File: src/rtl/peak_search_ctrl_if.sv
// Stream bundle for the peak search controller: metric input stream and
// {peak_metric, peak_index} report output stream.
interface peak_search_ctrl_if #(
  parameter int IN_DW      = 32,
  parameter int SEARCH_LEN = 4096
);
  localparam int IW = $clog2(SEARCH_LEN);

  logic [IN_DW-1:0]    s_axis_in_tdata;
  logic                s_axis_in_tvalid;
  logic [IN_DW+IW-1:0] m_axis_out_tdata;
  logic                m_axis_out_tvalid;
  logic                m_axis_out_tready;

  // master: metric source and report sink; slave: the controller itself
  modport master (
    output s_axis_in_tdata, s_axis_in_tvalid, m_axis_out_tready,
    input  m_axis_out_tdata, m_axis_out_tvalid
  );
  modport slave (
    input  s_axis_in_tdata, s_axis_in_tvalid, m_axis_out_tready,
    output m_axis_out_tdata, m_axis_out_tvalid
  );
endinterface

File: src/rtl/peak_search_ctrl.sv
// Sequencer around the sync-metric peak detector: flush, warm-up, bounded search,
// hold-off refinement to the local maximum, and {metric, index} reporting.
module peak_search_ctrl #(
  parameter int IN_DW       = 32,
  parameter int WINDOW_LEN  = 8,
  parameter int SEARCH_LEN  = 4096,
  parameter int HOLDOFF_LEN = 64,
  parameter int CONTINUOUS  = 0
) (
  input  logic clk_i,
  input  logic reset_i,
  input  logic start_i,
  input  logic abort_i,
  input  logic peak_detected_i,
  output logic det_reset_no,
  output logic busy_o,
  output logic timeout_o,
  peak_search_ctrl_if.slave bus
);
  localparam int IW = $clog2(SEARCH_LEN);
  localparam int WW = $clog2(WINDOW_LEN + 1) + 1;
  localparam int HW = $clog2(HOLDOFF_LEN) + 1;

  typedef enum logic [2:0] {IDLE, FLUSH, WARMUP, SEARCH, HOLDOFF, REPORT} state_t;

  state_t           state;
  logic [IN_DW-1:0] d_metric;
  logic [IN_DW-1:0] best_metric;
  logic [IW-1:0]    idx;
  logic [IW-1:0]    d_idx;
  logic [IW-1:0]    best_idx;
  logic             flush_cnt;
  logic [WW-1:0]    warm_cnt;
  logic [HW-1:0]    hold_cnt;

  logic             beat;
  logic             idx_last;
  logic [IW-1:0]    idx_nxt;
  logic             upd;
  logic [IN_DW-1:0] nb_metric;
  logic [IW-1:0]    nb_idx;

  always_comb begin
    beat      = bus.s_axis_in_tvalid;
    idx_last  = (idx == IW'(SEARCH_LEN - 1));
    idx_nxt   = idx_last ? '0 : idx + 1'b1;
    // strict compare keeps the earliest index on ties
    upd       = (d_metric > best_metric);
    nb_metric = upd ? d_metric : best_metric;
    nb_idx    = upd ? d_idx : best_idx;
  end

  always_ff @(posedge clk_i) begin
    if (reset_i) begin
      state                 <= IDLE;
      det_reset_no          <= 1'b0;
      busy_o                <= 1'b0;
      timeout_o             <= 1'b0;
      bus.m_axis_out_tvalid <= 1'b0;
      bus.m_axis_out_tdata  <= '0;
      d_metric              <= '0;
      d_idx                 <= '0;
      best_metric           <= '0;
      best_idx              <= '0;
      idx                   <= '0;
      flush_cnt             <= 1'b0;
      warm_cnt              <= '0;
      hold_cnt              <= '0;
    end else if (abort_i) begin
      state                 <= IDLE;
      det_reset_no          <= 1'b0;
      busy_o                <= 1'b0;
      timeout_o             <= 1'b0;
      bus.m_axis_out_tvalid <= 1'b0;
    end else begin
      timeout_o <= 1'b0;
      // one-beat delay so the sample lines up with the detector flag
      if (beat) begin
        d_metric <= bus.s_axis_in_tdata;
        d_idx    <= idx;
      end
      case (state)
        IDLE: begin
          det_reset_no <= 1'b0;
          if (start_i) begin
            state     <= FLUSH;
            busy_o    <= 1'b1;
            flush_cnt <= 1'b0;
            idx       <= '0;
          end
        end
        FLUSH: begin
          if (flush_cnt) begin
            det_reset_no <= 1'b1;
            warm_cnt     <= '0;
            state        <= WARMUP;
          end else begin
            flush_cnt <= 1'b1;
          end
        end
        WARMUP: begin
          if (beat) begin
            if (warm_cnt == WW'(WINDOW_LEN)) begin
              idx   <= '0;
              state <= SEARCH;
            end else begin
              warm_cnt <= warm_cnt + 1'b1;
            end
          end
        end
        SEARCH: begin
          if (beat) begin
            idx <= idx_nxt;
            if (peak_detected_i) begin
              best_metric <= d_metric;
              best_idx    <= d_idx;
              hold_cnt    <= '0;
              state       <= HOLDOFF;
            end else if (idx_last) begin
              timeout_o    <= 1'b1;
              det_reset_no <= 1'b0;
              busy_o       <= 1'b0;
              state        <= IDLE;
            end
          end
        end
        HOLDOFF: begin
          if (beat) begin
            idx         <= idx_nxt;
            best_metric <= nb_metric;
            best_idx    <= nb_idx;
            hold_cnt    <= hold_cnt + 1'b1;
            // report carries this beat's refinement, so load from the next-best values
            if (hold_cnt == HW'(HOLDOFF_LEN - 1) || idx_last) begin
              bus.m_axis_out_tvalid <= 1'b1;
              bus.m_axis_out_tdata  <= {nb_metric, nb_idx};
              state                 <= REPORT;
            end
          end
        end
        REPORT: begin
          if (beat) begin
            idx <= idx_nxt;
          end
          if (bus.m_axis_out_tready) begin
            bus.m_axis_out_tvalid <= 1'b0;
            if (CONTINUOUS != 0) begin
              state <= SEARCH;
            end else begin
              det_reset_no <= 1'b0;
              busy_o       <= 1'b0;
              state        <= IDLE;
            end
          end
        end
        default: begin
          state <= IDLE;
        end
      endcase
    end
  end
endmodule

File: src/flat_wrapper.sv
// flat-port wrapper written by rule: the top's interface ports become plain ports
module peak_search_ctrl_flat 
#(
  parameter int IN_DW       = 32,
  parameter int WINDOW_LEN  = 8,
  parameter int SEARCH_LEN  = 4096,
  parameter int HOLDOFF_LEN = 64,
  parameter int CONTINUOUS  = 0
)
  (clk_i, reset_i, start_i, abort_i, peak_detected_i, det_reset_no, busy_o, timeout_o, bus_s_axis_in_tdata, bus_s_axis_in_tvalid, bus_m_axis_out_tready, bus_m_axis_out_tdata, bus_m_axis_out_tvalid);
  peak_search_ctrl_if #(.IN_DW(IN_DW), .SEARCH_LEN(SEARCH_LEN)) bus_i ();
  input  logic clk_i;
  input  logic reset_i;
  input  logic start_i;
  input  logic abort_i;
  input  logic peak_detected_i;
  output logic det_reset_no;
  output logic busy_o;
  output logic timeout_o;
  input wire logic [$bits(bus_i.s_axis_in_tdata)-1:0] bus_s_axis_in_tdata;
  input wire logic [$bits(bus_i.s_axis_in_tvalid)-1:0] bus_s_axis_in_tvalid;
  input wire logic [$bits(bus_i.m_axis_out_tready)-1:0] bus_m_axis_out_tready;
  output wire logic [$bits(bus_i.m_axis_out_tdata)-1:0] bus_m_axis_out_tdata;
  output wire logic [$bits(bus_i.m_axis_out_tvalid)-1:0] bus_m_axis_out_tvalid;
  assign bus_i.s_axis_in_tdata = bus_s_axis_in_tdata;
  assign bus_i.s_axis_in_tvalid = bus_s_axis_in_tvalid;
  assign bus_i.m_axis_out_tready = bus_m_axis_out_tready;
  assign bus_m_axis_out_tdata = bus_i.m_axis_out_tdata;
  assign bus_m_axis_out_tvalid = bus_i.m_axis_out_tvalid;
  peak_search_ctrl #(.IN_DW(IN_DW), .WINDOW_LEN(WINDOW_LEN), .SEARCH_LEN(SEARCH_LEN), .HOLDOFF_LEN(HOLDOFF_LEN), .CONTINUOUS(CONTINUOUS)) u_core (.clk_i(clk_i), .reset_i(reset_i), .start_i(start_i), .abort_i(abort_i), .peak_detected_i(peak_detected_i), .det_reset_no(det_reset_no), .busy_o(busy_o), .timeout_o(timeout_o), .bus(bus_i));
endmodule
File: config.mk
export PLATFORM = ihp-sg13g2
export DESIGN_NAME = peak_search_ctrl_flat
export DESIGN_NICKNAME = d
export VERILOG_FILES = /design/src/rtl/peak_search_ctrl_if.sv /design/src/rtl/peak_search_ctrl.sv /design/src/flat_wrapper.sv
export SDC_FILE = /design/constraint.sdc
export NUM_CORES = 1
export LEC_CHECK = 0
export ABC_AREA = 1
export BUFFER_PORTS_ARGS = -buffer_cell sg13g2_buf_2
export CORE_MARGIN = 25
export CORE_UTILIZATION = 60
export CTS_CLUSTER_DIAMETER = 50
export DETAILED_ROUTE_END_ITERATION = 7
export PLACE_DENSITY = 0.83
export SLEW_MARGIN = 10
export SYNTH_ARGS = -nofsm -noshare
export SYNTH_HDL_FRONTEND = slang
export SYNTH_SLANG_ARGS = --single-unit
File: constraint.sdc
create_clock -name clk_i -period 5.3 [get_ports clk_i]
set_clock_uncertainty 0.2 [all_clocks]
set_input_delay 0.53 -clock clk_i [delete_from_list [all_inputs] [get_ports clk_i]]
set_output_delay 0.53 -clock clk_i [all_outputs]
set_load 0.1 [all_outputs]
==> results of run 1 <==
[placed cells by master, fill, tap and decap left out]
cell | Yosys | final
o21ai_1 | 147 | 147
a221oi_1 | 2 | 2
inv_16 | 1 | 1
inv_1 | 134 | 138
nand2b_1 | 11 | 11
a21oi_1 | 127 | 127
nor2_1 | 97 | 97
a22oi_1 | 38 | 38
nand3b_1 | 1 | 1
nand2_2 | 8 | 8
nor2_2 | 7 | 7
buf_8 | 3 | 33
tiehi | 1 | 164
nand3_1 | 57 | 57
and3_1 | 5 | 5
buf_1 | 39 | 87
nor2b_1 | 7 | 7
dfrbpq_1 | 164 | 164
xor2_1 | 3 | 3
inv_2 | 3 | 3
nand2_1 | 167 | 167
nand4_1 | 6 | 6
buf_16 | 5 | 16
buf_2 | 16 | 86
nor3_1 | 19 | 19
xnor2_1 | 2 | 2
and2_1 | 12 | 12
a21o_1 | 5 | 5
nor4_1 | 5 | 5
a21oi_2 | 26 | 26
[metal layers]
metal | up-vias | GRT usage (%) | share of wire [%]
Metal5 | - | 0 | 0.13
Metal4 | 8 | 0.009615 | 3.8
Metal3 | 241 | 14.16 | 41
Metal2 | 3787 | 25.17 | 55
Metal1 | 4333 | - | -
[through the flow]
stage	total power, mW	hold slack (ns)	utilization [%]	std cells	setup WS [ns]
2_1_floorplan	2.027	0.06455	-	1284	3.505
3_3_place_gp	2.111	0.07849	67.84	1391	2.428
3_5_place_dp	2.119	0.08502	67.84	1391	2.391
4_1_cts	3.429	0.09157	73.56	1444	2.410
5_1_grt	3.538	0.06907	73.56	1444	2.163
6_report	3.428	0.09261	73.56	1444	2.373
[how the worst max path moves through the flow]
stage                          from                              end  cells after the start
6_report              u_core.idx[1]  u_core.bus.m_axis_out_tdata[42]                     20
5_1_grt         u_core.d_metric[30]               u_core.best_idx[9]                     17
4_1_cts               u_core.idx[1]  u_core.bus.m_axis_out_tdata[42]                     20
3_5_place_dp   bus_s_axis_in_tvalid  u_core.bus.m_axis_out_tdata[40]                     13
3_3_place_gp   bus_s_axis_in_tvalid  u_core.bus.m_axis_out_tdata[38]                     13
2_1_floorplan         u_core.idx[1]  u_core.bus.m_axis_out_tdata[11]                     18
[logic make-up (layout without fill, tap and decap cells)]
logic type | count (synthesis) | after routing | share of synthesized area, %
AOI/OAI and AO/OA | 345 | 345 | 20.70
xor gates and xnor gates | 5 | 5 | 0.4460
buffers and inverters | 204 | 364 | 9.555
DFF | 164 | 164 | 49.37
other | 1 | 164 | 0.04460
and+or+nand+nor | 402 | 402 | 19.89
[power breakdown]
| group | switching (mW) | internal (mW) |
|---|---|---|
| Sequential | 0.0273 | 1.73 |
| Clock | 0.410 | 0.897 |
| Combinational | 0.256 | 0.106 |
[state kept, by name, summed over array words and instances (netlist names)]
register                      flops
u_core.busy_o                     1
u_core.idx                       12
u_core.state                      3
u_core.flush_cnt                  1
u_core.best_idx                  12
u_core.warm_cnt                   5
u_core.timeout_o                  1
u_core.det_reset_no               1
u_core.d_metric                  32
u_core.bus.m_axis_out_tvalid      1
u_core.bus.m_axis_out_tdata      44
u_core.hold_cnt                   7
u_core.best_metric               32
u_core.d_idx                     12
[final cells by class]
class / count / area [um^2]
tie cells: 164 / 1190
fillers: 1286 / 7056
inverters: 138 / 785.6
repair buffers: 173 / 1412
clock buffers: 49 / 1504
flip-flops and latches: 164 / 8034
clock inverters: 4 / 21.77
multi-input cells: 752 / 6679
[Yosys cell counts (3+ instances only)]
cell / number / share of area, %
nand3_1: 57 / 3.2
nor3_1: 19 / 1.1
xor2_1: 3 / 0.27
dfrbpq_1: 164 / 49
nor2_1: 97 / 4.3
nand2_1: 167 / 7.4
a21oi_1: 127 / 7.1
inv_2: 3 / 0.13
nor4_1: 5 / 0.33
nor2_2: 7 / 0.47
nor2b_1: 7 / 0.39
and2_1: 12 / 0.67
a22oi_1: 38 / 2.5
buf_8: 3 / 0.43
and3_1: 5 / 0.39
buf_1: 39 / 1.7
a21o_1: 5 / 0.39
nand4_1: 6 / 0.40
o21ai_1: 147 / 8.2
buf_2: 16 / 0.89
a21oi_2: 26 / 2.3
inv_1: 134 / 4.5
buf_16: 5 / 1.4
nand2_2: 8 / 0.54
nand2b_1: 11 / 0.61
buf_4: 3 / 0.27
[worst reg2reg max path, stage by stage, from the launching register on]
cell      delay (ns)
dfrbpq_1        0.22
nand2_2         0.10
nor2_2          0.10
nand2_2         0.08
nor2_2          0.09
nand2_2         0.08
nor2_2          0.08
nand2_2         0.07
nor2_2          0.09
nand2_2         0.08
nor2_2          0.09
nand2_2         0.10
o21ai_1         0.09
nand2_2         0.25
inv_16          0.06
buf_1           0.19
buf_1           0.21
buf_1           0.22
buf_1           0.24
o21ai_1         0.12
a21oi_2         0.07
==> metrics, run 1 <==
Slew Limit Fails=0; H-tree depth=5; IO buf count=86; Metal2 wire length=17990 um; crit-path max cell delay=0.25 ns; MaxCap Viol Count=0; Netlist cell types=31; Setup crit start kind=flop; # IOs=87; Crit Path Max Fanout=8; Max VDD drop=0.002837 V; synthesized area per cell=14.52 um^2; Die H=214.7 um; Hold/Removal Path Class=flop to flop; vias in the first global route=8221; antenna cell count=0; WHS Endpoint=u_core.hold_cnt[2]; vias per cell=5.796; # Taps=0; synth warn=1; CP max-delay cell=nand2_2; Worst-Skew Late Latency=0.38 ns; status=finished with violations; CP Cell Sequence=nand2_2 -> nor2_2 -> nand2_2 -> nor2_2 -> nand2_2 -> nor2_2 -> nand2_2 -> nor2_2 -> nand2_2 -> nor2_2 -> nand2_2 -> o21ai_1 -> nand2_2 -> inv_16 -> buf_1 -> buf_1 -> buf_1 -> buf_1 -> o21ai_1 -> a21oi_2; total track usage=9.542%; Final Cycle Share=55.22%; DIE AREA=0.04609 mm^2; die width=214.7 um; P per Cell Area=174.6 mW/mm^2; Worst Path Arrival=2.98 ns; area of the mapped netlist=0.01628 mm^2; gpl congestion=0.5286; cts bufs inserted=49; Max Root-Sink Buffers=3; DRC Markers=0; first-pass GRT wire length=51930 um; WL final=32940 um; # clock sinks=164; RR Endpoint=u_core.bus.m_axis_out_tdata[42]; DR vias=8369; hold bufs inserted after CTS=0; failing checks=max-fanout violations; Worst Hold Depth=2; Final Hold Viols=0; Tightest Pin Transition=0.3163 ns; Metal4 Wirelength=1268 um; RSZ-0062 raised after global routing=false; critical path type=flop to flop; CTS clk-pin slew, worst paths=0.03 ns; initial core utilization=61.00%; post-DR wirelength/cell=22.81 um; Mapped Cells=1121; Final Net Count=1481; worst r2r src=u_core.idx[1]; slew margin rel.=87.38%; CTS root buffer=buf_8; Placed Area=0.01810 mm^2; TritonCTS clock tree=built; Post-Layout Inst Area=0.01963 mm^2; Site Rows=43; top_reg_cell synth=dfrbpq_1; global route overflow=0; drt pass-1 iters=4; Fmax=341.7 MHz; largest net degree at the start of global routing=17; total core area=0.02668 mm^2; 1st-iter DRT viols=535; Setup TNS=0 ns; Final ANT Viol Nets=0; Resize count post-CTS=0; worst reg2reg path depth=20; sequential area share after synthesis=49.37%; max-fanout violation count=1; Crit path max-delay family=simple AND/OR/NAND/NOR gates; LEAKAGE=542.6 nW; R2R Setup Slk=2.37 ns; cell mode on critical path=nand2_2; Synth-to-Final Area Change=20.59%; HP Start=u_core.hold_cnt[2]; Worst Setup End Kind=flop; share of cells above drive strength 1=12.47%; initial antenna violation count=0; Metal3 WL=13630 um; Req. time, crit path=5.35 ns; Synth Register Bits=164; Critical path buffers and inverters=5; Setup Viol. Count Final=0; Detailed Place HPWL=24620 um; post-route minimum period=2.927 ns; Post-CTS Setup Repair Bufs=0
Power figures use the tool's default switching activity.
==> run 2: changes to the inputs <==
--- a/config.mk
+++ b/config.mk
@@ -8,10 +8,10 @@
 export ABC_AREA = 1
 export BUFFER_PORTS_ARGS = -buffer_cell sg13g2_buf_2
 export CORE_MARGIN = 25
-export CORE_UTILIZATION = 60
+export CORE_UTILIZATION = 54
 export CTS_CLUSTER_DIAMETER = 50
 export DETAILED_ROUTE_END_ITERATION = 7
-export PLACE_DENSITY = 0.83
+export PLACE_DENSITY = 0.78
 export SLEW_MARGIN = 10
 export SYNTH_ARGS = -nofsm -noshare
 export SYNTH_HDL_FRONTEND = slang
==> constraint.sdc (replaced) <==
create_clock -name clk_i -period 2.51 [get_ports clk_i]
set_clock_uncertainty 0.2 [all_clocks]
set_input_delay 0.251 -clock clk_i [delete_from_list [all_inputs] [get_ports clk_i]]
set_output_delay 0.251 -clock clk_i [all_outputs]
set_load 0.1 [all_outputs]
==> run 2 against run 1 <==
Net effect:
- first-iteration DRC count is 9.9% lower
- the run still ends with max-fanout violations unresolved
- worst setup slack worse by 2.2 ns
- worst hold slack worse by 0.026 ns
- highest routed layer unchanged
- cell area is 4.3% higher
- critical path depth is 3 lower
- die area is 8.5% higher
- sequential power is 110% higher
- clock power is 110% higher
- clock-buffer cell count stayed put
- sequential cell count stayed put
- sequential share of layout area is 1.7 points lower
- largest cell class unchanged
==> metrics, run 2 (synthesized netlist as in run 1, its figures left out) <==
total core area=0.02939 mm^2 (was 0.02668 mm^2); CTS clk-pin slew, worst paths=0.03 ns (about the same); slew margin rel.=86.65% (was 87.38%); crit-path max cell delay=0.21 ns (was 0.25 ns); die width=223.6 um (was 214.7 um); Final Cycle Share=93.37% (was 55.22%); worst reg2reg path depth=17 (was 20); Worst Setup End Kind=flop (unchanged); commonest non-fill, non-tap cell in the layout=nand2_1 (unchanged); Worst Path Arrival=2.40 ns (was 2.98 ns); Int Power=5.839 mW (was 2.734 mW); IO buf count=86 (unchanged); sw frac=20.06% (was 20.22%); # Taps=0 (unchanged); status=finished with violations (unchanged); CTS root buffer=buf_8 (unchanged); part of the power in registers=50.8% (was 51.3%); Setup crit start kind=flop (unchanged); cell mode on critical path=nand2_2 (unchanged); gpl congestion=0.4977 (was 0.5286); vias per cell=5.606 (was 5.796); first-pass GRT wire length=52980 um (was 51930 um); Placed Area=0.01831 mm^2 (was 0.01810 mm^2); post-route minimum period=2.343 ns (was 2.927 ns); WL final=33100 um (was 32940 um); TritonCTS clock tree=built (unchanged); antenna cell count=0 (unchanged); cts bufs inserted=49 (unchanged); CP Cell Sequence=nand2_2 -> nor2_2 -> nand2_2 -> nor2_2 -> nand2_2 -> nor2_2 -> nand2_2 -> nor2_2 -> nand2_2 -> nor2_2 -> nand2_2 -> o21ai_1 -> nand2_2 -> buf_1 -> buf_1 -> nor2_1 -> nor2_1 (was nand2_2 -> nor2_2 -> nand2_2 -> nor2_2 -> nand2_2 -> nor2_2 -> nand2_2 -> nor2_2 -> nand2_2 -> nor2_2 -> nand2_2 -> o21ai_1 -> nand2_2 -> inv_16 -> buf_1 -> buf_1 -> buf_1 -> buf_1 -> o21ai_1 -> a21oi_2); DR vias=8404 (was 8369); Req. time, crit path=2.57 ns (was 5.35 ns); post-DR wirelength/cell=22.08 um (was 22.81 um); LEAKAGE=675.2 nW (was 542.6 nW); share of cells above drive strength 1=13.28% (was 12.47%); DIE AREA=0.05000 mm^2 (was 0.04609 mm^2); largest net degree at the start of global routing=17 (unchanged); # IOs=87 (unchanged); end point of the critical path=u_core.bus.m_axis_out_tdata[8] (was u_core.bus.m_axis_out_tdata[42]); DRC Markers=0 (unchanged); vias in the first global route=8385 (was 8221); RR Endpoint=u_core.bus.m_axis_out_tdata[8] (was u_core.bus.m_axis_out_tdata[42]); Clock power frac=37.6% (was 38.2%); global route overflow=0 (unchanged); RSZ-0062 raised after global routing=false (unchanged); Final Hold Viols=0 (unchanged); Regs by FF count=u_core.bus.m_axis_out_tdata (44), u_core.best_metric (32), u_core.d_metric (32) (unchanged); MaxCap Viol Count=0 (unchanged); 1st-iter DRT viols=482 (was 535); Net Sw Power=1.465 mW (was 0.6931 mW); Critical path buffers and inverters=2 (was 5); Final Net Count=1536 (was 1481); initial core utilization=55.37% (was 61.00%); Slew Limit Fails=0 (unchanged); # clock sinks=164 (unchanged); combinational power share=11.6% (was 10.6%); Crit Path Max Fanout=8 (unchanged); Post-Layout Inst Area=0.02047 mm^2 (was 0.01963 mm^2); Worst path depth=17 (was 20); drt pass-1 iters=4 (unchanged); max-fanout violation count=1 (unchanged); Largest register FFs=44 (unchanged); final core utilization=69.64% (was 73.56%); CP max-delay cell=dfrbpq_1 (was nand2_2); Detailed Place HPWL=25340 um (was 24620 um); Final ANT Viol Nets=0 (unchanged); Setup Viol. Count Final=0 (unchanged); Crit path max-delay family=simple AND/OR/NAND/NOR gates (unchanged); Max Root-Sink Buffers=3 (unchanged); critical path type=flop to flop (unchanged); Die H=223.6 um (was 214.7 um); Most flops, register=u_core.bus.m_axis_out_tdata (unchanged); Hold/Removal Path Class=input pin to flop (was flop to flop); H-tree depth=5 (unchanged); failing checks=max-fanout violations (unchanged); Worst-Skew Late Latency=0.39 ns (was 0.38 ns); P per Cell Area=356.8 mW/mm^2 (was 174.6 mW/mm^2); initial antenna violation count=0 (unchanged); Site Rows=45 (was 43); Synth-to-Final Area Change=25.78% (was 20.59%); total track usage=8.757% (was 9.542%); Layout fillers=1447 (was 1286); worst r2r src=u_core.idx[1] (unchanged); most frequent cells in the layout=nand2_1, dfrbpq_1, tiehi (unchanged); Max VDD drop=0.007150 V (was 0.002837 V); R2R Setup Slk=0.17 ns (was 2.37 ns); Fmax=426.7 MHz (was 341.7 MHz); CP startpoint=u_core.idx[1] (unchanged); Tightest Pin Transition=0.3347 ns (was 0.3163 ns); Setup TNS=0 ns (unchanged)
==> run 2: layout make-up <==
class,count,area [um^2],area share (%)
inverter,138,785.6,3.838
tie,164,1190,5.815
timing repair buffer,228,2230,10.89
clock inverter,4,21.77,0.1064
multi-input combinational,752,6704,32.75
sequential,164,8034,39.25
clock buffer,49,1504,7.348
==> run 2: tightest hold or removal path, stage by stage <==
cell	delay, ns
buf_2	0.05
nor2_1	0.05
nor2_1	0.09
nand2_1	0.06
nand3_1	0.04
o21ai_1	0.05
==> run 2: per-layer routing <==
metal / global-route usage, % / up-vias / part of all wire, % / routed length (um)
Metal2: 21.72 / 3733 / 52 / 17270
Metal4: 0.04304 / 2 / 3.1 / 1022
Metal3: 14.06 / 214 / 45 / 14780
Metal5: 0 / - / 0.097 / 32
Metal1: - / 4455 / - / -
==> run 2: how the worst min path moves through the flow <==
stage                          to  slack, ns  cells past startpoint               start
2_1_floorplan  u_core.hold_cnt[2]       0.06                      2  u_core.hold_cnt[2]
3_3_place_gp   u_core.hold_cnt[2]       0.08                      2  u_core.hold_cnt[2]
3_5_place_dp   u_core.hold_cnt[2]       0.08                      2  u_core.hold_cnt[2]
4_1_cts          u_core.flush_cnt       0.05                      6             start_i
5_1_grt        u_core.hold_cnt[2]       0.09                      2  u_core.hold_cnt[2]
6_report         u_core.flush_cnt       0.07                      6             start_i
==> run 2: timing repair <==
action | 4_1_cts | 5_1_grt
hold endpoints to repair | 43 | 0
hold buffers | 37 | 0
setup endpoints to repair | 0 | 36
resized for setup | 0 | 4
setup buffers | 0 | 0
==> run 2: metrics by stage <==
stage / std cells / total power [mW] / hold WS, ns / setup slack [ns]
finish: 1499 / 7.304 / 0.06683 / 0.1665
global placement: 1408 / 4.513 / 0.07857 / 0.2117
floorplan: 1284 / 4.280 / 0.06455 / 0.7149
CTS: 1499 / 7.309 / 0.05068 / 0.08032
global route: 1499 / 7.553 / 0.09445 / 0.01448
detailed placement: 1409 / 4.529 / 0.08190 / 0.09496
==> run 2: power by group through the flow <==
| stage | Sequential, mW | Clock [mW] | Combinational [mW] |
|---|---|---|---|
| after CTS | 3.71 | 2.77 | 0.829 |
| after detailed placement | 3.74 | 0 | 0.789 |
| after global routing | 3.72 | 2.89 | 0.943 |
| final | 3.71 | 2.75 | 0.845 |
| after global placement | 3.74 | 0 | 0.775 |
| after floorplan | 3.74 | 0 | 0.538 |
==> run 3: changes to the inputs <==
--- a/config.mk
+++ b/config.mk
@@ -12,6 +12,7 @@
 export CTS_CLUSTER_DIAMETER = 50
 export DETAILED_ROUTE_END_ITERATION = 7
 export PLACE_DENSITY = 0.78
+export RECOVER_POWER = 50
 export SLEW_MARGIN = 10
 export SYNTH_ARGS = -nofsm -noshare
 export SYNTH_HDL_FRONTEND = slang
==> run 3 against run 2 <==
Net effect:
- the run still ends with max-fanout violations unresolved
- register-to-register slack is essentially flat
- first-iteration DRC count is 2.1% lower
- die area is the same
- clock-buffer cell count is the same
- critical path depth is the same
- critical path type unchanged
==> metrics, run 3 (synthesized netlist as in run 1, its figures left out) <==
Net Sw Power=1.467 mW (was 1.465 mW); Largest register FFs=44 (unchanged); CTS clk-pin slew, worst paths=0.03 ns (about the same); initial antenna violation count=0 (unchanged); Layout fillers=1484 (was 1447); Synth-to-Final Area Change=25.16% (was 25.78%); Tightest Pin Transition=0.4398 ns (was 0.3347 ns); commonest non-fill, non-tap cell in the layout=nand2_1 (unchanged); Crit Path Max Fanout=8 (unchanged); Clock power frac=37.6% (about the same); combinational power share=11.5% (was 11.6%); R2R Setup Slk=0.16 ns (was 0.17 ns); H-tree depth=5 (unchanged); Int Power=5.836 mW (was 5.839 mW); first-pass GRT wire length=52980 um (unchanged); die width=223.6 um (unchanged); MaxCap Viol Count=0 (unchanged); Final Hold Viols=0 (unchanged); post-route insts no fill=1499 (unchanged); drt pass-1 iters=4 (unchanged); status=finished with violations (unchanged); placed cell count=1409 (unchanged); Final Net Count=1536 (unchanged); initial core utilization=55.37% (unchanged); Fmax=425.8 MHz (was 426.7 MHz); largest net degree at the start of global routing=17 (unchanged); Worst Path Arrival=2.40 ns (about the same); # Taps=0 (unchanged); sw frac=20.09% (was 20.06%); TritonCTS clock tree=built (unchanged); vias per cell=5.618 (was 5.606); post-route minimum period=2.349 ns (was 2.343 ns); total track usage=8.757% (unchanged); Final ANT Viol Nets=0 (unchanged); cts bufs inserted=49 (unchanged); share of cells above drive strength 1=9.807% (was 13.28%); failing checks=max-fanout violations (unchanged); Slew Limit Fails=0 (unchanged); WL final=33010 um (was 33100 um); total core area=0.02939 mm^2 (unchanged); 1st-iter DRT viols=472 (was 482); Req. time, crit path=2.57 ns (about the same); max-fanout violation count=1 (unchanged); LEAKAGE=672.5 nW (was 675.2 nW); Hold/Removal Path Class=input pin to flop (unchanged); # clock sinks=164 (unchanged); DR vias=8421 (was 8404); IO buf count=86 (unchanged); DRC Markers=0 (unchanged); post-DR wirelength/cell=22.02 um (was 22.08 um); Worst-Skew Late Latency=0.39 ns (about the same); Max Root-Sink Buffers=3 (unchanged); Worst Setup End Kind=flop (unchanged); global route overflow=0 (unchanged); Setup TNS=0 ns (unchanged); P per Cell Area=358.5 mW/mm^2 (was 356.8 mW/mm^2); antenna cell count=0 (unchanged); gpl congestion=0.4977 (unchanged); slew margin rel.=82.46% (was 86.65%); most frequent cells in the layout=nand2_1, dfrbpq_1, tiehi (unchanged); Site Rows=45 (unchanged); CTS root buffer=buf_8 (unchanged); # IOs=87 (unchanged); Setup Viol. Count Final=0 (unchanged); part of the power in registers=50.8% (about the same); Max VDD drop=0.007150 V (about the same); Power Total=7.304 mW (about the same); Most flops, register=u_core.bus.m_axis_out_tdata (unchanged); critical path type=flop to flop (unchanged); Final Cycle Share=93.57% (was 93.37%); RSZ-0062 raised after global routing=false (unchanged); Die H=223.6 um (unchanged); Detailed Place HPWL=25340 um (unchanged); vias in the first global route=8385 (unchanged); DIE AREA=0.05000 mm^2 (unchanged); Regs by FF count=u_core.bus.m_axis_out_tdata (44), u_core.best_metric (32), u_core.d_metric (32) (unchanged); Setup crit start kind=flop (unchanged)
## run 3: timing repair
item,CTS,global route
hold endpoints to repair,43,0
setup buffers,0,0
hold buffers,37,0
resized for setup,0,4
setup endpoints to repair,0,36
## run 3: layout make-up
| class | instances | area [um^2] | area share (%) |
|---|---|---|---|
| multi-input cells | 752 | 6704 | 32.91 |
| tie cells | 164 | 1190 | 5.843 |
| inverters | 138 | 783.8 | 3.848 |
| flip-flops and latches | 164 | 8034 | 39.44 |
| clock buffers | 49 | 1504 | 7.384 |
| clock inverters | 4 | 21.77 | 0.1069 |
| repair buffers | 228 | 2132 | 10.47 |
## run 3: worst paths after layout
path                                          start  depth (start not counted)                        endpoint
worst max-delay path                  u_core.idx[1]                         17  u_core.bus.m_axis_out_tdata[8]
worst min-delay path                        start_i                          6                u_core.flush_cnt
worst max register to register        u_core.idx[1]                         17  u_core.bus.m_axis_out_tdata[8]
worst min register to register  u_core.det_reset_no                          2             u_core.det_reset_no
## run 3: stage by stage
| stage | setup WS [ns] | cell area (um^2) | hold WS (ns) | utilization, % |
|---|---|---|---|---|
| final | 0.1614 | 20370 | 0.06903 | 69.30 |
| after global routing | 0.009694 | 20370 | 0.09445 | 69.30 |
| after floorplan | 0.7149 | 17460 | 0.06455 | - |
| after detailed placement | 0.09496 | 18310 | 0.08190 | 62.30 |
| after global placement | 0.2117 | 18310 | 0.07857 | 62.28 |
| after CTS | 0.08032 | 20440 | 0.05068 | 69.55 |
## run 3: worst max-delay path, cell delays in order, from the launching register on
cell	delay [ns]
dfrbpq_1	0.21
nand2_2	0.08
nor2_2	0.09
nand2_2	0.08
nor2_2	0.09
nand2_2	0.08
nor2_2	0.08
nand2_2	0.07
nor2_2	0.09
nand2_2	0.08
nor2_2	0.09
nand2_2	0.09
o21ai_1	0.11
nand2_2	0.21
buf_1	0.17
buf_1	0.18
nor2_1	0.17
nor2_1	0.06
## run 3: layer usage
metal   GRT usage, %  wire length (um)  part of all wire, %  vias to the layer above
Metal1             -                 -                    -                     4454
Metal2         21.72             17190                   52                     3759
Metal3         14.06             14830                   45                      208
Metal4       0.04304               985                  3.0                        0
Metal5             0                 0                    0                        -
## run 3: power by group through the flow
| stage | logic, mW | clock network [mW] | registers [mW] |
|---|---|---|---|
| 2_1_floorplan | 0.538 | 0 | 3.74 |
| 3_3_place_gp | 0.775 | 0 | 3.74 |
| 3_5_place_dp | 0.789 | 0 | 3.74 |
| 4_1_cts | 0.829 | 2.77 | 3.71 |
| 5_1_grt | 0.939 | 2.89 | 3.72 |
| 6_report | 0.842 | 2.75 | 3.71 |
